<file path="src/rtl/adc_freq_meter.sv">
// ============================================================================
// adc_freq_meter : Schmitt-squared ADC edge counter over a fixed gate window,
//                  reported as 5-digit BCD Hz. Optional ADC_FREQ_AVG_EN macro
//                  averages the current and previous window.
// Revision 1.0 - initial release
// ============================================================================
`default_nettype none

module adc_freq_meter #(
  parameter int GATE_CYCLES = 50_000_000,
  parameter int MID_LEVEL   = 128,
  parameter int HYST        = 8,
  parameter int MAX_COUNT   = 99999
) (
  input  logic        clk,
  input  logic        rst_n,
  input  logic [7:0]  adc_data,
  input  logic        adc_valid,
  output logic [19:0] number_on_digitron,
  output logic [5:0]  point_position,
  output logic        freq_valid,
  output logic        overrange
);

  localparam int                  c_gate_w   = (GATE_CYCLES > 1) ? $clog2(GATE_CYCLES) : 1;
  localparam logic [c_gate_w-1:0] c_gate_last = c_gate_w'(GATE_CYCLES - 1);
  localparam int                  c_thr_hi_i = (MID_LEVEL + HYST > 255) ? 255 : MID_LEVEL + HYST;
  localparam int                  c_thr_lo_i = (MID_LEVEL - HYST < 0) ? 0 : MID_LEVEL - HYST;
  localparam logic [7:0]          c_thr_hi   = 8'(c_thr_hi_i);
  localparam logic [7:0]          c_thr_lo   = 8'(c_thr_lo_i);
  localparam logic [16:0]         c_max      = 17'(MAX_COUNT);
  localparam logic [4:0]          c_iters    = 5'd17;

  typedef enum logic [1:0] {
    ST_IDLE = 2'd0,
    ST_CONV = 2'd1,
    ST_DONE = 2'd2
  } state_t;

  logic                r_cmp_high;
  logic                w_rise;
  logic                w_fall;
  logic                w_gate_term;
  logic [c_gate_w-1:0] r_gate_cnt;
  logic [16:0]         r_edge_cnt;
  logic                r_sat;
  logic [16:0]         r_result;
  logic                r_result_sat;
  logic                r_start;
  logic [16:0]         w_bcd_in;
  logic                w_bcd_sat;

  state_t              r_state;
  logic [36:0]         r_dd;
  logic [36:0]         w_dd_adj;
  logic [36:0]         w_dd_next;
  logic [4:0]          r_iter;
  logic                r_dd_sat;

  assign w_rise      = adc_valid && !r_cmp_high && (adc_data >= c_thr_hi);
  assign w_fall      = adc_valid &&  r_cmp_high && (adc_data <= c_thr_lo);
  assign w_gate_term = (r_gate_cnt == c_gate_last);
  assign point_position = 6'b000000;

  always_ff @(posedge clk or negedge rst_n) begin
    if (!rst_n) begin
      r_cmp_high <= 1'b0;
    end else if (w_rise) begin
      r_cmp_high <= 1'b1;
    end else if (w_fall) begin
      r_cmp_high <= 1'b0;
    end
  end

  // A rise on the terminal cycle belongs to the window that starts next.
  always_ff @(posedge clk or negedge rst_n) begin
    if (!rst_n) begin
      r_gate_cnt   <= '0;
      r_edge_cnt   <= '0;
      r_sat        <= 1'b0;
      r_result     <= '0;
      r_result_sat <= 1'b0;
      r_start      <= 1'b0;
    end else begin
      r_start <= w_gate_term;
      if (w_gate_term) begin
        r_gate_cnt   <= '0;
        r_result     <= r_edge_cnt;
        r_result_sat <= r_sat;
        r_edge_cnt   <= w_rise ? 17'd1 : 17'd0;
        r_sat        <= 1'b0;
      end else begin
        r_gate_cnt <= r_gate_cnt + 1'b1;
        if (w_rise) begin
          if (r_edge_cnt >= c_max - 17'd1) begin
            r_edge_cnt <= c_max;
            r_sat      <= 1'b1;
          end else begin
            r_edge_cnt <= r_edge_cnt + 17'd1;
          end
        end
      end
    end
  end

`ifdef ADC_FREQ_AVG_EN
  logic [16:0] r_prev_result;
  logic        r_prev_sat;
  logic        r_have_result;
  logic        r_have_prev;

  always_ff @(posedge clk or negedge rst_n) begin
    if (!rst_n) begin
      r_prev_result <= '0;
      r_prev_sat    <= 1'b0;
      r_have_result <= 1'b0;
      r_have_prev   <= 1'b0;
    end else if (w_gate_term) begin
      r_prev_result <= r_result;
      r_prev_sat    <= r_result_sat;
      r_have_prev   <= r_have_result;
      r_have_result <= 1'b1;
    end
  end

  assign w_bcd_in  = r_have_prev ? 17'(({1'b0, r_result} + {1'b0, r_prev_result}) >> 1) : r_result;
  assign w_bcd_sat = r_result_sat | (r_have_prev & r_prev_sat);
`else
  assign w_bcd_in  = r_result;
  assign w_bcd_sat = r_result_sat;
`endif

  // Double-dabble: r_dd = {bcd[19:0], bin[16:0]}; add-3 on digits >= 5, then shift.
  for (genvar i = 0; i < 5; i++) begin : g_digit
    assign w_dd_adj[17+4*i +: 4] = (r_dd[17+4*i +: 4] >= 4'd5) ? r_dd[17+4*i +: 4] + 4'd3
                                                                : r_dd[17+4*i +: 4];
  end
  assign w_dd_adj[16:0] = r_dd[16:0];
  assign w_dd_next      = w_dd_adj << 1;

  always_ff @(posedge clk or negedge rst_n) begin
    if (!rst_n) begin
      r_state            <= ST_IDLE;
      r_dd               <= '0;
      r_iter             <= '0;
      r_dd_sat           <= 1'b0;
      number_on_digitron <= '0;
      overrange          <= 1'b0;
      freq_valid         <= 1'b0;
    end else begin
      freq_valid <= 1'b0;
      case (r_state)
        ST_IDLE: begin
          if (r_start) begin
            r_dd     <= {20'd0, w_bcd_in};
            r_dd_sat <= w_bcd_sat;
            r_iter   <= '0;
            r_state  <= ST_CONV;
          end
        end
        ST_CONV: begin
          r_dd   <= w_dd_next;
          r_iter <= r_iter + 5'd1;
          if (r_iter == c_iters - 5'd1) begin
            r_state <= ST_DONE;
          end
        end
        ST_DONE: begin
          number_on_digitron <= r_dd[36:17];
          overrange          <= r_dd_sat;
          freq_valid         <= 1'b1;
          r_state            <= ST_IDLE;
        end
        default: r_state <= ST_IDLE;
      endcase
    end
  end

endmodule

`default_nettype wire

</file>
<file path="config.mk">
export PLATFORM = asap7
export DESIGN_NAME = adc_freq_meter
export DESIGN_NICKNAME = d
export VERILOG_FILES = /design/src/rtl/adc_freq_meter.sv
export SDC_FILE = /design/constraint.sdc
export NUM_CORES = 1
export LEC_CHECK = 0
export ABC_AREA = 1
export BUFFER_PORTS_ARGS = -buffer_cell BUFx2_ASAP7_75t_R
export CORE_UTILIZATION = 25
export CORNER = TC
export CTS_CLUSTER_DIAMETER = 50
export DETAILED_ROUTE_END_ITERATION = 7
export GPL_TIMING_DRIVEN = 0
export REMOVE_ABC_BUFFERS = 1
export SETUP_SLACK_MARGIN = 10.0
export SYNTH_ARGS = -nofsm -noshare
export SYNTH_HDL_FRONTEND = slang
export SYNTH_SLANG_ARGS = --single-unit
export TNS_END_PERCENT = 20
</file>
<file path="constraint.sdc">
# times in ps, capacitances in fF
create_clock -name clk -period 970 [get_ports clk]
set_clock_uncertainty 15 [all_clocks]
set_input_delay 48.5 -clock clk [delete_from_list [all_inputs] [get_ports clk]]
set_output_delay 48.5 -clock clk [all_outputs]
set_load 10 [all_outputs]
</file>
==> reports/metrics.yaml, run 1 <==
totalWireLength_mm: 1.73
postCtsSetupRepairBufs: 0
wl_m3_um: 861
place.gp.congestion: 0.525
synth-adder-area-share_pct: 0
synthCells: 713
hold_viol: 0
ys_types: 37
fin_util_pct: 29.4
synth_top_area_share_pct: 47.5
grt_pass1_vias: 5940
maxSlewViolCount: 0
place_area_sq_um: 116
maxSlewHeadroom_pct: 21.8
cap_violations: 0
grt_util_all_layers_pct: 4.35
grt_pass1_wl_mm: 2.90
ys.warnings.count: 1
drive_gt1_share_pct: 16.2
die_x_um: 22.5
synth_compound_gate_area_share_pct: 17.7
power_mw: 0.295
synth_comb_area_leader: "simple AND/OR/NAND/NOR gates"
wl_per_cell_um: 1.66
regToRegEndpoint: "r_iter[3]"
nFillCells: 1812
cp_max_fo: 34
cts_tree: "built"
cts_resized: 0
synth_most_common_cell: "DFFASRHQNx1"
vias: 6487
cts_made_buffers: 17
die_area_sq_um: 504
r2r_setup_slack_ps: 491
yosysTopAreaCell: "DFFASRHQNx1"
dp_hpwl_mm: 1.21
htreeDepth: 4
dp_slack_ps: 495
dr_wl_m4_um: 94
max_freq_mhz: 2090
ant_nets: 0
synthArstFlopShare_pct: 100
finalCriticalPeriod_ps: 479
finalCritPeriodShare_pct: 49.4
critPathKind: "reg2reg"
num_rows: 75
initial_core_util_pct: 25.3
p_leak_nw: 88.3
synth-xor-area-share_pct: 4.14
finish.net_count: 891
synthFlopType: "DFFASRHQNx1"
synth_seq_cells: 131
diodes: 0
numPortBuffers: 32
hold_class: "in2async"
grt_max_degree: 48
yosys.area_share.simple_pct: 23.7
die_h_um: 22.5
fp.coreArea_sq_um: 413
fin_tns_setup_ps: 0
drt_pass1_iterations: 4
path_clk_slew_ps: 15
powerDensity_nw_per_um2: 2420
crit_arrival_ps: 531
ios: 39
yosysSeqAreaShare_pct: 47.5
synthTopCellsByCount: "DFFASRHQNx1 (131), INVx1 (104), NOR2x1 (94), NAND2x1 (72), AO21x1 (66)"
ff2ff_path_depth: 5
max_slew.worst_pin.slew_ps: 250
vias_per_cell: 6.22
area_delta_synth_final_pct: 16.3
required_ps: 1022
critPathCaptureType: "flop"
root_buffer: "BUFx4"
m2_length_um: 755
insertion_delay_ps: 84
outcome: "finished, final reports clean"
rsz0062_at_grt: "false"
crit_path_start_kind: "flop"
drt_iter0_markers: 98
post-route-worst-setup-slack_ps: 491
ir_worst_vdd_uv: 1280
clk_path_buf_depth: 2
setup_violations: 0
yosys-top-cells-area: "DFFASRHQNx1 (47%), NOR2x1 (7.9%), NAND2x1 (6.0%)"
route.detailed.drc: 0
hold_buffers: 7
syn_avg_cell_area_sq_um: 0.147
grt.overflow.total: 0
synth_area_sq_um: 105
crit-reg2reg-launch: "r_state[1]"
final_area_sq_um: 122
cts_sinks: 131
==> logic make-up (layout without fill, tap and decap cells) <==
kind of cell,count (synthesis),in the layout
AND/OR/NAND/NOR,249,249
AO/OA/AOI/OAI,167,167
buffers and inverters,137,182
flip-flops,131,131
XOR/XNOR,27,27
other,2,137
==> cell type report <==
type / instances / area [sq um] / area share (%)
tap: 150 / 4.37 / 3.59
clock inverter: 9 / 0.831 / 0.683
sequential: 131 / 49.7 / 40.8
clock buffer: 23 / 4.30 / 3.53
timing repair buffer: 43 / 4.16 / 3.41
multi-input combinational: 443 / 47.6 / 39.1
inverter: 107 / 4.75 / 3.91
tie: 137 / 5.99 / 4.92
==> power by group <==
group	internal, mW	switching (mW)
Clock	0.0950	0.0692
Sequential	0.0949	0.00444
Combinational	0.0103	0.0206
Total	0.200	0.0943
==> through the flow <==
step	hold slack, ps	instances
detailed placement	40.9	1004
global route	6.63	1043
global placement	40.6	1000
CTS	9.17	1043
floorplan	12.3	818
finish	9.12	1043
==> metal layers <==
| layer | vias to the layer above | share of wire (%) | global-route usage (%) |
|---|---|---|---|
| M7 | - | 0 | 0 |
| M6 | 0 | 0 | 0 |
| M5 | 0 | 1.2 | 0.901 |
| M4 | 24 | 5.4 | 1.41 |
| M3 | 208 | 50 | 8.49 |
| M2 | 3753 | 44 | 10.5 |
| M1 | 2502 | - | - |
==> state kept, by name, summed over array words and instances (netlist names) <==
signal and cells:
r_edge_cnt 17, freq_valid 1, number_on_digitron 20, r_gate_cnt 26, r_cmp_high 1, r_start 1, r_dd 37, overrange 1
r_sat 1, r_dd_sat 1, r_state 2, r_iter 5, r_result_sat 1, r_result 17
==> worst max-delay path, stage by stage, from the launching register on <==
cell and delay, ps:
DFFASRHQNx1 115, INVx1 42, AO21x1 113, INVx1 120, OAI21x1 28, OA21x2 28
==> cell usage in the layout, fill, tap and decap left out, types with 3 or more instances in the layout <==
cell         synthesis  final
AND2x2              16     16
AND3x1              19     19
AND4x1               4      4
AO21x1              66     66
AO22x1               5      5
AO32x1              18     18
AOI21x1             18     18
AOI221x1             5      5
AOI22x1              5      5
BUFx10               0     21
BUFx2               26     40
DFFASRHQNx1        131    131
INVx1              104    104
INVx3                2      4
INVx5                0      5
NAND2x1             72     72
NAND2x2              3      3
NAND3x1             10     10
NAND3x2              7      7
NOR2x1              94     94
NOR2x2               3      3
NOR3x1               3      3
OA21x2               8      8
OAI21x1             30     30
OAI22x1             11     11
OR3x1               12     12
OR4x1                3      3
TIEHIx1              1    131
TIELOx1              1      6
XOR2x2              25     25
==> worst max-delay path by stage <==
| stage | startpoint | to | slack [ps] | cells after the start |
|---|---|---|---|---|
| global route | r_state[1] | r_iter[3] | 468 | 5 |
| floorplan | r_state[1] | r_iter[3] | 577 | 5 |
| global placement | r_state[1] | r_iter[3] | 494 | 5 |
| finish | r_state[1] | r_iter[3] | 491 | 5 |
| CTS | r_state[1] | r_iter[3] | 492 | 5 |
| detailed placement | r_state[1] | r_iter[3] | 495 | 5 |
Power figures use the tool's default switching activity.
==> run 2, diff against run 1 <==
clock period = 479 ps   (was 970 ps; I/O delays follow)
==> run 2 against run 1 <==
Non-clock buffer count rose by 4. Combinational power is 100% higher. Sequential cell count is the same. Largest power group unchanged.
==> reports/metrics.yaml, run 2 (same netlist as run 1, synthesis figures left out) <==
largest-register: "r_dd"
hold_viol: 0
finalCritPeriodShare_pct: 91.9
root_buffer: "BUFx4"
grt_pass1_wl_mm: 2.91
max_slew.worst_pin.slew_ps: 250
dp_hpwl_mm: 1.21
insertion_delay_ps: 84
crit_arrival_ps: 492
place_inst: 1004
required_ps: 531
ant_nets: 0
vias: 6487
critPathKind: "reg2reg"
largest_registers: "r_dd x37, r_gate_cnt x26, number_on_digitron x20"
power_mw: 0.598
drt_pass1_iterations: 3
rsz0062_at_grt: "false"
grt.overflow.total: 0
ios: 39
maxSlewHeadroom_pct: 21.8
drive_gt1_share_pct: 16.7
cts_tree: "built"
route.detailed.drc: 0
crit_end: "r_iter[3]"
layout.cells.non_filler: 1047
cts_sinks: 131
postCtsSetupRepairBufs: 0
clk_path_buf_depth: 2
cp-startpoint: "r_state[1]"
fp.coreArea_sq_um: 413
largest_reg_flops: 37
crit_path_start_kind: "flop"
regToRegEndpoint: "r_iter[3]"
grt_max_degree: 48
finalCriticalPeriod_ps: 440
powerDensity_nw_per_um2: 4900
totalWireLength_mm: 1.74
hold_class: "in2async"
cap_violations: 0
htreeDepth: 4
die_x_um: 22.5
wl_per_cell_um: 1.66
die_h_um: 22.5
drt_iter0_markers: 93
num_rows: 75
grt_pass1_vias: 5950
vias_per_cell: 6.20
grt_util_all_layers_pct: 4.36
dp_slack_ps: 3.54
mostFrequentLayoutCells: "DFFASRHQNx1 (131), TIEHIx1 (131), INVx1 (103)"
outcome: "finished, final reports clean"
initial_core_util_pct: 25.3
max_freq_mhz: 2270
setup_violations: 0
ir_worst_vdd_uv: 2590
place.gp.congestion: 0.525
numPortBuffers: 32
area_delta_synth_final_pct: 16.6
diodes: 0
ff2ff_path_depth: 5
crit-reg2reg-launch: "r_state[1]"
cp_max_fo: 34
post-route-worst-setup-slack_ps: 38.8
fin_tns_setup_ps: 0
finish.net_count: 895
cts_made_buffers: 17
r2r_setup_slack_ps: 39
maxSlewViolCount: 0
path_clk_slew_ps: 15
die_area_sq_um: 504
p_leak_nw: 88.7
critPathCaptureType: "flop"
[run 2: cell types whose count changed in the layout (fill, tap and decap cells not counted)]
cell,delta
INVx2,+1
BUFx2,+4
INVx1,-1
[run 2: where the power goes]
part	internal, mW	switching, mW
clock network	0.192	0.141
logic	0.0213	0.0418
registers	0.192	0.00897
[run 2: per-stage QoR]
step | instance area, sq um | hold WS [ps] | util [%]
6_report | 122 | 15.2 | 29.5
5_1_grt | 122 | 13.3 | 29.5
4_1_cts | 122 | 0.147 | 29.5
3_5_place_dp | 116 | 31.2 | 28.1
3_3_place_gp | 115 | 37.2 | 27.8
2_1_floorplan | 108 | -12.2 | -
[run 2: layout make-up]
type                            instances  area [sq um]
Fill cell                            1817           291
Inverter                              107          4.77
Tie cell                              137          5.99
Tap cell                              150          4.37
Clock buffer                           23          4.30
Multi-Input combinational cell        443          47.6
Timing Repair Buffer                   47          4.45
Clock inverter                          9         0.831
Sequential cell                       131          49.7
[run 2: worst max-delay path: stages (launching register included)]
cell,delay (ps)
DFFASRHQNx1,115
INVx1,41
AO21x1,115
INVx2,83
OAI21x1,23
OA21x2,28
[run 2: timing repair]
item	in CTS	in global routing
endpoints found under the setup margin	7	0
hold buffers	10	1
endpoints found under the hold margin	41	6
gates resized for setup	1	0
[run 2: layer usage]
layer,wire length [um],part of all wire (%),GRT usage [%]
M7,0,0,0
M6,0,0,0
M5,21,1.2,0.901
M4,93,5.3,1.41
M3,862,50,8.51
M2,761,44,10.5
[run 2: worst min path at each step]
stage,from,end,slack (ps),cells after the start
floorplan,rst_n,freq_valid,-12,0
global placement,adc_data[7],r_cmp_high,37,3
detailed placement,rst_n,number_on_digitron[10],31,1
CTS,rst_n,number_on_digitron[15],0.1,5
global route,rst_n,number_on_digitron[11],13,6
finish,rst_n,number_on_digitron[11],15,6
==> run 3, diff against run 2 <==
CORE_UTILIZATION = 50   (was 25)
PLACE_DENSITY = 0.69   (was not set)
==> run 3 against run 2 <==
Sequential share of layout area increased by 0.60 points. Non-clock buffer count fell by 2. Clock power shrank 7.5%. Core utilization increased by 29 points. Combinational power about the same. Maximum frequency grew 0.11%. Sequential cell count stayed put. Critical path type unchanged. Sequential power about the same. Cell area fell by 1.5%.
==> reports/metrics.yaml, run 3 (same netlist as run 1, synthesis figures left out) <==
finalCriticalPeriod_ps: 440
max_freq_mhz: 2270
p_leak_nw: 87.9
max_slew.worst_pin.slew_ps: 234
grt_pass1_vias: 6300
m2_length_um: 639
crit_path_start_kind: "flop"
totalWireLength_mm: 1.67
largest_reg_flops: 37
power_mw: 0.572
largest_registers: "r_dd x37, r_gate_cnt x26, number_on_digitron x20"
ir_worst_vdd_uv: 1890
grt_util_all_layers_pct: 7.97
cap_violations: 0
finish.net_count: 893
fin_tns_setup_ps: 0
switching_power_mw: 0.186
hold_class: "in2reg"
root_buffer: "BUFx4"
place.gp.congestion: 0.539
intPower_mw: 0.386
cp_max_fo: 34
drive_gt1_share_pct: 16.5
critPathKind: "reg2reg"
required_ps: 530
hold_viol: 0
dr_wl_m4_um: 113
nFillCells: 1064
maxSlewHeadroom_pct: 26.8
vias_per_cell: 6.45
route.detailed.drc: 0
netSwitchingFraction_pct: 32.5
vias: 6459
critPathCaptureType: "flop"
p_seq_share_pct: 35.2
pwr-share-clk_pct: 53.8
fp.coreArea_sq_um: 206
r2r_setup_slack_ps: 39
powerDensity_nw_per_um2: 4760
clk_path_buf_depth: 2
cts_tree: "built"
wl_per_cell_um: 1.67
maxSlewViolCount: 0
largest-register: "r_dd"
cts_made_buffers: 17
path_clk_slew_ps: 16
htreeDepth: 4
grt_max_degree: 57
drt_iter0_markers: 96
grt_pass1_wl_mm: 2.84
finalCritPeriodShare_pct: 91.8
setup_violations: 0
insertion_delay_ps: 84
ant_nets: 0
dp_hpwl_mm: 1.22
grt.overflow.total: 0
num_rows: 53
power_frac_comb_pct: 11.0
numPortBuffers: 32
die_area_sq_um: 271
ios: 39
drt_pass1_iterations: 3
die_h_um: 16.5
die_x_um: 16.5
crit_arrival_ps: 491
outcome: "finished, final reports clean"
initial_core_util_pct: 50.7
mostFrequentLayoutCells: "DFFASRHQNx1 (131), TIEHIx1 (131), INVx1 (103)"
wl_m3_um: 891
area_delta_synth_final_pct: 14.9
cts_sinks: 131
rsz0062_at_grt: "false"
diodes: 0
## run 3: power by group through the flow
stage | Sequential, mW | Combinational [mW] | Clock, mW
floorplan | 0.205 | 0.0475 | 0
global placement | 0.206 | 0.0579 | 0
detailed placement | 0.206 | 0.0613 | 0
CTS | 0.201 | 0.0630 | 0.313
global route | 0.202 | 0.0675 | 0.322
finish | 0.201 | 0.0630 | 0.308
## run 3: area by class of cell
cell class / instances / area (sq um) / share of cell area, %
tie cells: 137 / 5.99 / 4.98
multi-input cells: 443 / 47.6 / 39.6
repair buffers: 45 / 4.30 / 3.58
clock buffers: 20 / 3.79 / 3.15
flip-flops and latches: 131 / 49.7 / 41.3
inverters: 107 / 4.77 / 3.97
clock inverters: 12 / 0.991 / 0.825
well taps: 106 / 3.09 / 2.57
## run 3: critical path: stages (launching register included)
cell and delay [ps]:
DFFASRHQNx1 115, INVx1 42, AO21x1 114, INVx2 82, OAI21x1 24, OA21x2 28
## run 3: final timing paths
check,depth (start not counted),start,endpoint
max,5,r_state[1],r_iter[3]
min,6,adc_data[5],r_cmp_high
max reg2reg,5,r_state[1],r_iter[3]
min reg2reg,1,r_dd[16],r_dd[17]
max in group asynchronous,7,rst_n,r_edge_cnt[15]
min in group asynchronous,5,rst_n,number_on_digitron[15]
## run 3: repair_timing
action                                  CTS  global route
setup buffers                             0             0
hold buffers                              9             0
resized for setup                         1             0
hold endpoints to repair                 76             0
endpoints found under the setup margin    7             0
## run 3: per-layer routing
metal | up-vias | share of wire [%] | track usage [%]
M1 | 2507 | - | -
M3 | 255 | 53 | 17.3
M4 | 29 | 6.8 | 2.05
M2 | 3668 | 38 | 17.5
M7 | - | 0 | 0
M5 | 0 | 1.7 | 1.98
M6 | 0 | 0 | 0
## run 3: through the flow
stage	util [%]	area [sq um]	hold slack (ps)	setup WS [ps]	instances
final	58.3	120	3.18	39.2	1001
after global placement	55.0	113	37.4	8.22	956
after global routing	58.3	120	4.69	21.9	1001
after CTS	58.3	120	0.530	40.4	1001
after floorplan	-	108	-12.2	85.7	818
after detailed placement	55.6	115	23.4	3.63	960
